File: src/rtl/arb_rr_2x1_if.sv
// Request/grant bundle between two requesters and the round-robin arbiter.
// The master modport is the requester side and the slave modport is the arbiter side.
interface arb_rr_2x1_if;
    logic [1:0] req;
    logic       done;
    logic [1:0] gnt;
    logic       gnt_vld;
    logic       idx;
    logic       tmo;

    modport master (
        output req,
        output done,
        input  gnt,
        input  gnt_vld,
        input  idx,
        input  tmo
    );

    modport slave (
        input  req,
        input  done,
        output gnt,
        output gnt_vld,
        output idx,
        output tmo
    );
endinterface

File: src/rtl/arb_rr_2x1.sv
// Two-requester round-robin arbiter with registered one-hot grant and a mandatory idle gap.
// Optional macro ARB_TIMEOUT_EN adds a hold counter that forces a release after TMO_CYCLES.
module arb_rr_2x1 #(
    parameter int unsigned TMO_CYCLES = 16
) (
    input  logic             clk,
    input  logic             rst,
    arb_rr_2x1_if.slave      bus
);

    if (TMO_CYCLES < 2 || TMO_CYCLES > 255) begin : g_tmo_range
        $error("arb_rr_2x1: TMO_CYCLES must lie in 2..255");
    end

    typedef enum logic [0:0] {StIdle, StGrant} state_e;

    state_e     state_q;
    logic [1:0] gnt_q;
    logic       gnt_vld_q;
    logic       idx_q;
    logic       last_q;
    logic       pick;
    logic       release_req;

    // On a tie the requester that did not own the grant most recently wins.
    always_comb begin
        pick        = (bus.req == 2'b11) ? ~last_q : bus.req[1];
        release_req = bus.done | ~bus.req[idx_q];
    end

`ifdef ARB_TIMEOUT_EN
    logic [7:0] hold_cnt_q;
    logic       tmo_q;

    always_ff @(posedge clk) begin
        if (rst) begin
            state_q    <= StIdle;
            gnt_q      <= 2'b00;
            gnt_vld_q  <= 1'b0;
            idx_q      <= 1'b0;
            last_q     <= 1'b1;
            hold_cnt_q <= 8'd0;
            tmo_q      <= 1'b0;
        end else begin
            tmo_q <= 1'b0;
            unique case (state_q)
                StIdle: begin
                    if (bus.req != 2'b00) begin
                        state_q    <= StGrant;
                        gnt_q      <= pick ? 2'b10 : 2'b01;
                        gnt_vld_q  <= 1'b1;
                        idx_q      <= pick;
                        hold_cnt_q <= 8'd0;
                    end
                end
                StGrant: begin
                    // A voluntary release wins over the timeout, so TMO stays low then.
                    if (release_req) begin
                        state_q   <= StIdle;
                        gnt_q     <= 2'b00;
                        gnt_vld_q <= 1'b0;
                        last_q    <= idx_q;
                    end else if (hold_cnt_q == 8'(TMO_CYCLES - 1)) begin
                        state_q   <= StIdle;
                        gnt_q     <= 2'b00;
                        gnt_vld_q <= 1'b0;
                        last_q    <= idx_q;
                        tmo_q     <= 1'b1;
                    end else begin
                        hold_cnt_q <= hold_cnt_q + 8'd1;
                    end
                end
                default: state_q <= StIdle;
            endcase
        end
    end

    assign bus.tmo = tmo_q;
`else
    always_ff @(posedge clk) begin
        if (rst) begin
            state_q   <= StIdle;
            gnt_q     <= 2'b00;
            gnt_vld_q <= 1'b0;
            idx_q     <= 1'b0;
            last_q    <= 1'b1;
        end else begin
            unique case (state_q)
                StIdle: begin
                    if (bus.req != 2'b00) begin
                        state_q   <= StGrant;
                        gnt_q     <= pick ? 2'b10 : 2'b01;
                        gnt_vld_q <= 1'b1;
                        idx_q     <= pick;
                    end
                end
                StGrant: begin
                    if (release_req) begin
                        state_q   <= StIdle;
                        gnt_q     <= 2'b00;
                        gnt_vld_q <= 1'b0;
                        last_q    <= idx_q;
                    end
                end
                default: state_q <= StIdle;
            endcase
        end
    end

    assign bus.tmo = 1'b0;
`endif

    assign bus.gnt     = gnt_q;
    assign bus.gnt_vld = gnt_vld_q;
    assign bus.idx     = idx_q;

endmodule

File: src/flat_wrapper.sv
// flat-port wrapper written by rule: the top's interface ports become plain ports
module arb_rr_2x1_flat 
#(
    parameter int unsigned TMO_CYCLES = 16
)
  (clk, rst, bus_req, bus_done, bus_gnt, bus_gnt_vld, bus_idx, bus_tmo);
  arb_rr_2x1_if bus_i ();
  input  logic clk;
  input  logic rst;
  input wire logic [$bits(bus_i.req)-1:0] bus_req;
  input wire logic [$bits(bus_i.done)-1:0] bus_done;
  output wire logic [$bits(bus_i.gnt)-1:0] bus_gnt;
  output wire logic [$bits(bus_i.gnt_vld)-1:0] bus_gnt_vld;
  output wire logic [$bits(bus_i.idx)-1:0] bus_idx;
  output wire logic [$bits(bus_i.tmo)-1:0] bus_tmo;
  assign bus_i.req = bus_req;
  assign bus_i.done = bus_done;
  assign bus_gnt = bus_i.gnt;
  assign bus_gnt_vld = bus_i.gnt_vld;
  assign bus_idx = bus_i.idx;
  assign bus_tmo = bus_i.tmo;
  arb_rr_2x1 #(.TMO_CYCLES(TMO_CYCLES)) u_core (.clk(clk), .rst(rst), .bus(bus_i));
endmodule
File: config.mk
export PLATFORM = ihp-sg13g2
export DESIGN_NAME = arb_rr_2x1_flat
export DESIGN_NICKNAME = d
export VERILOG_FILES = /design/src/rtl/arb_rr_2x1_if.sv /design/src/rtl/arb_rr_2x1.sv /design/src/flat_wrapper.sv
export SDC_FILE = /design/constraint.sdc
export NUM_CORES = 1
export LEC_CHECK = 0
export ABC_AREA = 0
export BUFFER_PORTS_ARGS = -buffer_cell sg13g2_buf_4
export CAP_MARGIN = 20
export CORE_AREA = 18 18 81 84
export DETAILED_ROUTE_END_ITERATION = 16
export DIE_AREA = 0 0 99 102
export GPL_TIMING_DRIVEN = 0
export HOLD_SLACK_MARGIN = 0.02
export SETUP_SLACK_MARGIN = 0.05
export SKIP_LAST_GASP = 1
export SYNTH_ARGS = -nofsm -noshare
export SYNTH_HDL_FRONTEND = slang
export SYNTH_SLANG_ARGS = --single-unit
File: constraint.sdc
create_clock -name clk -period 1.6 [get_ports clk]
set_clock_uncertainty 0.05 [all_clocks]
set_input_delay 0.24 -clock clk [delete_from_list [all_inputs] [get_ports clk]]
set_output_delay 0.24 -clock clk [all_outputs]
set_load 0.03 [all_outputs]
; ---- Word-level counts from Yosys, hierarchy flattened
; Index checks and enable logic that the tools add are counted.
[word_totals]
elab_cells = 30
output_inout_bits = 5
in_bits = 5
reg_bits = 6
[classes]
n_bitwise = 4
n_mux = 13
order_cmp = 1
n_reduce_logical = 4
n_eq_ne = 3
[ops]
columns = op, count
row1 = $mux 1, 7
row2 = $mux 2, 3
row3 = $reduce_and 2->1, 3
row4 = $pmux 1 s2, 2
row5 = $pmux 2 s2, 1
row6 = $not 1->1, 3
row7 = $eq 2x2->1 const B, 1
row8 = $lt 1x2->1 const B, 1
row9 = $ne 2x1->1 const B, 1
row10 = $ne 2x2->1 const B, 1
row11 = $reduce_bool 2->1, 1
row12 = $or 1x1->1, 1

; ---- Logic depth before layout (Yosys ltp)
; Gate-level depths: netlist of the first run.
[depth]
word_depth = 6
depth_mapped = 4
depth_no_buf = 3

; ---- Worst setup path after synthesis of the first run
; No wires, ideal clock.
[synth_path]
path_type = register to register
startpoint = reg u_core.idx_q, in the netlist u_core.bus.idx
endpoint = reg u_core.gnt_vld_q, in the netlist u_core.bus.gnt_vld
t_required_ns = 1.412
path_slack_ns = 0.793
n_path_buf = 0
path_stages_with_launch = 4
setup_ns = 0.138
synth_period_minus_slack_ns = 0.807
arrival_ns = 0.619
cell_sequence = dfrbpq_1 > mux2_2 > nand2b_2 > a221oi_1
[synth_between]
elab_chain_cells = 6
[synth_rtl]
columns = item, line_no
row1 = start: declaration, arb_rr_2x1.sv:20  ; logic idx_q;
row2 = start signal: assignment, arb_rr_2x1.sv:94  ; idx_q <= pick;
row3 = $mux 1 (not written as such) (2 in series), arb_rr_2x1.sv:28  ; release_req = bus.done | ~bus.req[idx_q];
row4 = $not 1->1, arb_rr_2x1.sv:28
row5 = $or 1x1->1, arb_rr_2x1.sv:28
row6 = $ne 2x2->1 (no line), n/a
row7 = $reduce_and 2->1 (no line), n/a
row8 = end signal: assignment, arb_rr_2x1.sv:84  ; gnt_vld_q <= 1'b0;
row9 = end signal: assignment, arb_rr_2x1.sv:93  ; gnt_vld_q <= 1'b1;
row10 = end signal: assignment, arb_rr_2x1.sv:101  ; gnt_vld_q <= 1'b0;
row11 = end: declaration, arb_rr_2x1.sv:19  ; logic gnt_vld_q;
; Every way passes these cells. The select of a mux whose other input is x is not followed.
; A chain may end at the register's enable or synchronous reset.

; ---- Final worst setup path of the first run
[layout_path]
startpoint = reg u_core.state_q
endpoint = reg u_core.state_q
[layout_between]
elab_chain_cells = 2
[layout_rtl]
columns = item, line_no
row1 = start: declaration, arb_rr_2x1.sv:17  ; state_e state_q;
row2 = start signal: assignment, arb_rr_2x1.sv:82  ; state_q <= StIdle;
row3 = start signal: assignment, arb_rr_2x1.sv:91  ; state_q <= StGrant;
row4 = start signal: assignment, arb_rr_2x1.sv:99  ; state_q <= StIdle;
row5 = $not 1->1 (no line), n/a
row6 = $pmux 1 s2 (*), arb_rr_2x1.sv:88  ; unique case (state_q)
; Every way passes the cells marked *; elsewhere a longest branch is shown, timed or not.

==> run summary, run 1 <==
Ranking of synthesized cells by area = dfrbpq_1, nand3_1, o21ai_1
Final setup vio count = 0
CP arrival = 0.84 ns
Routability-driven placement congestion ratio = 0.4629
Worst setup SP type = flop
Tapcell Cnt = 0
Share of cells above drive strength 1 = 0.2500
Final worst path period need = 0.8610 ns
Core area = 4010 um^2
Sum Neg Setup Slack = 0 ns
Vias = 314
Via-to-Cell Ratio = 5.233
Slowest library cell on the worst path = dfrbpq_1
R2r setup slk = 0.74 ns
GRT Util Overall = 0.01992
Yosys warns = 1
Max Cap Viol = 0
Final period util = 0.5381
Post-CTS setup buffer count = 0
Syn Inst Count = 43
TritonCTS clock tree = built
DIE AREA = 10,100 um^2
Initial Utilization = 0.1615
Mean Syn Cell Area = 15.06 um^2
Fillers = 292
Nets = 67
CTS Sinks = 6
Max_slew headroom = 0.9325
Top_reg_cell synth = dfrbpq_1
Register area share after synthesis = 0.4538
CP Cell Sequence = buf_4 -> buf_1 -> inv_1 -> o21ai_1 -> a21oi_1
Post-DP Area = 807.4 um^2
Final Total Pwr = 0.3487 mW
Max-fanout violation count = 0
Crit-path max FO = 8
Clk slew on worst S/H paths = 0.04 ns
Most frequent cells after synthesis = dfrbpq_1, nand3_1, o21ai_1
Drt drc = 0
CP peak stage delay = 0.18 ns
Crit path kind = reg2reg
Synth Register Bits = 6
Clock Latency Late Sink = 0.15 ns
Max-slew violations = 0
Post-cts sizing count = 0
Initial DRT Pass Iterations = 3
Yosys cell types = 20
Remaining global-route overflow = 0
Die width = 99 um
Final antenna-violating net count = 0
Post-Syn Area = 647.7 um^2
Crit end category = flop
Dominant cell type by area after synthesis = dfrbpq_1
Yosys top cell area share = 0.4538
Total CTS buffers = 3
RSZ-0062 raised after global routing = false
Layout Utilization = 0.2081
Root Driver = buf_2
Peak VDD IR = 1.670 mV
F_max = 1161 MHz
WL/cell = 20.33 um
First-pass GRT wire length = 1972 um
Io pins = 10
CTS Hold Bufs = 0
HP Class = in2reg
Largest net degree at the start of global routing = 9
Leak Pwr = 200.8 nW
Critical path data required time = 1.58 ns
Hold violation count in the final report = 0
Final instance area = 834.6 um^2
Antenna diodes = 0
H-tree depth = 1
Vias in the first global route = 343
Total routed wirelength = 1220 um
WHS = 0.1900 ns
Synth-to-layout area growth = 28.85%
Starting DRT DRC Count = 40
Slew @ Worst Pin = 0.1692 ns
Initial antenna violation count = 0
Power Dens Cells = 417.8 nW/um^2
Row count = 17
Port bufs = 8
Status = finished clean
Die height = 102 um
Clock Tree Buf Depth = 2
-- cells in the final DEF (no fill, tap or decap), drive strengths merged --
cell | synthesis | routed
buf | 2 | 14
nand3 | 6 | 6
dfrbpq | 6 | 6
tiehi | 1 | 6
o21ai | 5 | 5
inv | 4 | 4
nand2b | 4 | 4
nand4 | 2 | 2
nand2 | 2 | 2
a21oi | 2 | 2
a21o | 2 | 2
nor2 | 2 | 2
mux2 | 1 | 1
a221oi | 1 | 1
nand3b | 1 | 1
nor2b | 1 | 1
tielo | 1 | 1
-- through the flow --
| step | std cells | worst slack, ns |
|---|---|---|
| floorplan | 48 | 0.7928 |
| global placement | 56 | 0.7805 |
| detailed placement | 57 | 0.7596 |
| CTS | 60 | 0.7469 |
| global route | 60 | 0.6659 |
| finish | 60 | 0.7390 |
-- worst max-delay path, delay by kind of cell, from the launching register on --
family	cells	cell delay [ns]
buffers and inverters	3	0.35
flip-flops	1	0.18
AO/OA/AOI/OAI	2	0.18
-- registers in the layout (all words and copies together), names as in the netlist --
register / count
u_core.bus.gnt: 2
u_core.bus.gnt_vld: 1
u_core.bus.idx: 1
u_core.last_q: 1
u_core.state_q: 1
-- routing by layer --
| metal | wire length (um) | GRT usage | up-vias | part of all wire |
|---|---|---|---|---|
| Metal5 | 0 | 0 | - | 0 |
| Metal4 | 22 | 0.001881 | 0 | 0.018 |
| Metal2 | 593 | 0.04184 | 131 | 0.49 |
| Metal1 | - | - | 179 | - |
| Metal3 | 604 | 0.03642 | 4 | 0.50 |
-- cell families (layout without fill, tap and decap cells) --
group,after synthesis,after routing,synth area share
compound gates,10,10,0.1597
buf+inv,6,18,0.06723
flops,6,6,0.4538
mux,1,1,0.03081
other cells,2,7,0.02241
simple gates,18,18,0.2661
-- report_power, final --
group / switching [mW] / internal [mW] / total, mW
Combinational: 0.0310 / 0.0269 / 0.0579
Sequential: 0.00537 / 0.214 / 0.219
Clock: 0.0347 / 0.0368 / 0.0717
Total: 0.0711 / 0.277 / 0.349
-- area by class of cell --
cell class	instances	area [um^2]	area share
inverter	4	21.77	0.02609
timing repair buffer	9	123.4	0.1478
buffer	2	21.77	0.02609
tie	7	50.80	0.06087
multi-input combinational	29	295.7	0.3543
sequential	6	293.9	0.3522
clock buffer	3	27.22	0.03261
-- final timing paths --
| check | depth (start not counted) | to | from |
|---|---|---|---|
| setup / recovery | 5 | u_core.state_q | u_core.state_q |
| hold / removal | 2 | u_core.state_q | rst |
| setup reg to reg | 5 | u_core.state_q | u_core.state_q |
| hold reg to reg | 2 | u_core.bus.gnt_vld | u_core.bus.gnt_vld |
(Power assumes the default switching activity.)
==> run 2, diff against run 1 <==
Clock period 1.6 ns to 0.8 ns, I/O delays scaled along.
==> run 2 against run 1 <==
Compared with the run above:
- core utilization rose by 1.5 points
- sequential power up 100%
- sequential share of layout area is 2.2 points lower
- non-clock buffer count grew 2
- final cell count up 5.0%
- critical path depth is 2 lower
- flip-flop and latch count stayed put
- fmax up 17%
- die area stayed put
- design area grew 7.4%
- total power increased by 110%
- register-to-register slack worse by 0.67 ns
- critical path type unchanged
- critical endpoint is now u_core.bus.gnt_vld
- largest power group unchanged
==> run summary, run 2 (same netlist as run 1, synthesis figures left out) <==
Nets = 69
Routed length on Metal4 = 46 um
Initial Utilization = 0.1615
Worst setup margin = 0.06520 ns
Synth-to-layout area growth = 38.38%
Die width = 99 um
Routability-driven placement congestion ratio = 0.4796
Port bufs = 8
Pre-CTS setup slack = -0.04690 ns
Worst setup SP type = flop
Crit path kind = reg2reg
Core area = 4010 um^2
H-tree depth = 1
Max FFs per register = 2
Vias in the first global route = 343
Leading cell type in the layout, fill and taps excluded = buf_4
Slew @ Worst Pin = 0.1018 ns
HP Class = in2reg
Max-slew violations = 0
Root Driver = buf_2
Die height = 102 um
Final Total Pwr = 0.7343 mW
Final worst path period need = 0.7348 ns
Peak VDD IR = 2.673 mV
Total CTS buffers = 3
Drt drc = 0
Remaining global-route overflow = 0
CP arrival = 0.70 ns
Most frequent cells in the layout = buf_4, nand3_1, tiehi, o21ai_1, dfrbpq_1
Max_slew headroom = 0.9594
Hold violation count in the final report = 0
DPL Wire Length = 940.7 um
Power Dens Cells = 819.3 nW/um^2
WL Metal3 = 640 um
Leak Pwr = 196.7 nW
Max Cap Viol = 0
Area of the multi-input gates = 295.7 um^2
Critical path data required time = 0.76 ns
Final period util = 0.9185
Crit-path max FO = 3
Tapcell Cnt = 0
Max-fanout violation count = 0
Row count = 17
F_max = 1361 MHz
DIE AREA = 10,100 um^2
CTS Sinks = 6
TritonCTS clock tree = built
Crit end category = flop
Status = finished clean
RSZ-0062 raised after global routing = true
Clock Tree Buf Depth = 2
CTS Hold Bufs = 0
DRT Metal2 WL = 572 um
Starting DRT DRC Count = 51
Total routed wirelength = 1259 um
Via-to-Cell Ratio = 5.286
Register Area = 295.7 um^2
Clock Latency Late Sink = 0.15 ns
Post-DP Area = 809.2 um^2
Io pins = 10
First-pass GRT wire length = 1972 um
Final setup vio count = 0
Final antenna-violating net count = 0
Final instance area = 896.3 um^2
WHS = 0.07037 ns
Fillers = 299
Antenna diodes = 0
Initial DRT Pass Iterations = 4
Vias = 333
Largest net degree at the start of global routing = 9
Clk slew on worst S/H paths = 0.04 ns
GRT Util Overall = 0.02013
WL/cell = 19.98 um
Share of cells above drive strength 1 = 0.3016
Initial antenna violation count = 0
## run 2: worst paths after layout
path | startpoint | to | slack (ns) | cells after the start
max reg2reg | u_core.bus.idx | u_core.bus.gnt_vld | 0.07 | 3
max | u_core.bus.idx | u_core.bus.gnt_vld | 0.07 | 3
min reg2reg | u_core.bus.gnt_vld | u_core.bus.gnt_vld | 0.25 | 2
min | rst | u_core.bus.idx | 0.07 | 2
## run 2: area by class of cell
cell class,count,share of cell area
Timing Repair Buffer,11,0.1903
Clock buffer,4,0.03846
Inverter,4,0.03036
Multi-Input combinational cell,29,0.3300
Tie cell,7,0.05668
Sequential cell,6,0.3300
Buffer,2,0.02429
## run 2: report_power, final
part / internal [mW] / switching, mW
combinational: 0.0676 / 0.0670
sequential: 0.428 / 0.00987
clock: 0.0877 / 0.0735
## run 2: stage by stage
step,cells,TNS [ns],utilization
after floorplan,48,0,-
after global placement,56,0,0.2000
after detailed placement,57,-0.09409,0.2018
after CTS,63,0,0.2204
after global routing,63,0,0.2235
final,63,0,0.2235
## run 2: layer usage
metal / track usage / part of all wire
Metal5: 0 / 0
Metal4: 0 / 0.037
Metal3: 0.03567 / 0.51
Metal2: 0.04560 / 0.45
## run 2: timing repair
item / in CTS / in global routing
setup endpoints to repair: 6 / 6
pin swaps: 0 / 8
setup buffers: 2 / 0
gates resized for setup: 3 / 2
## run 2: worst max-delay path, stage by stage (launching register included)
cell and delay (ns):
dfrbpq_2 0.20, mux2_2 0.16, nand2b_2 0.04, a221oi_1 0.14
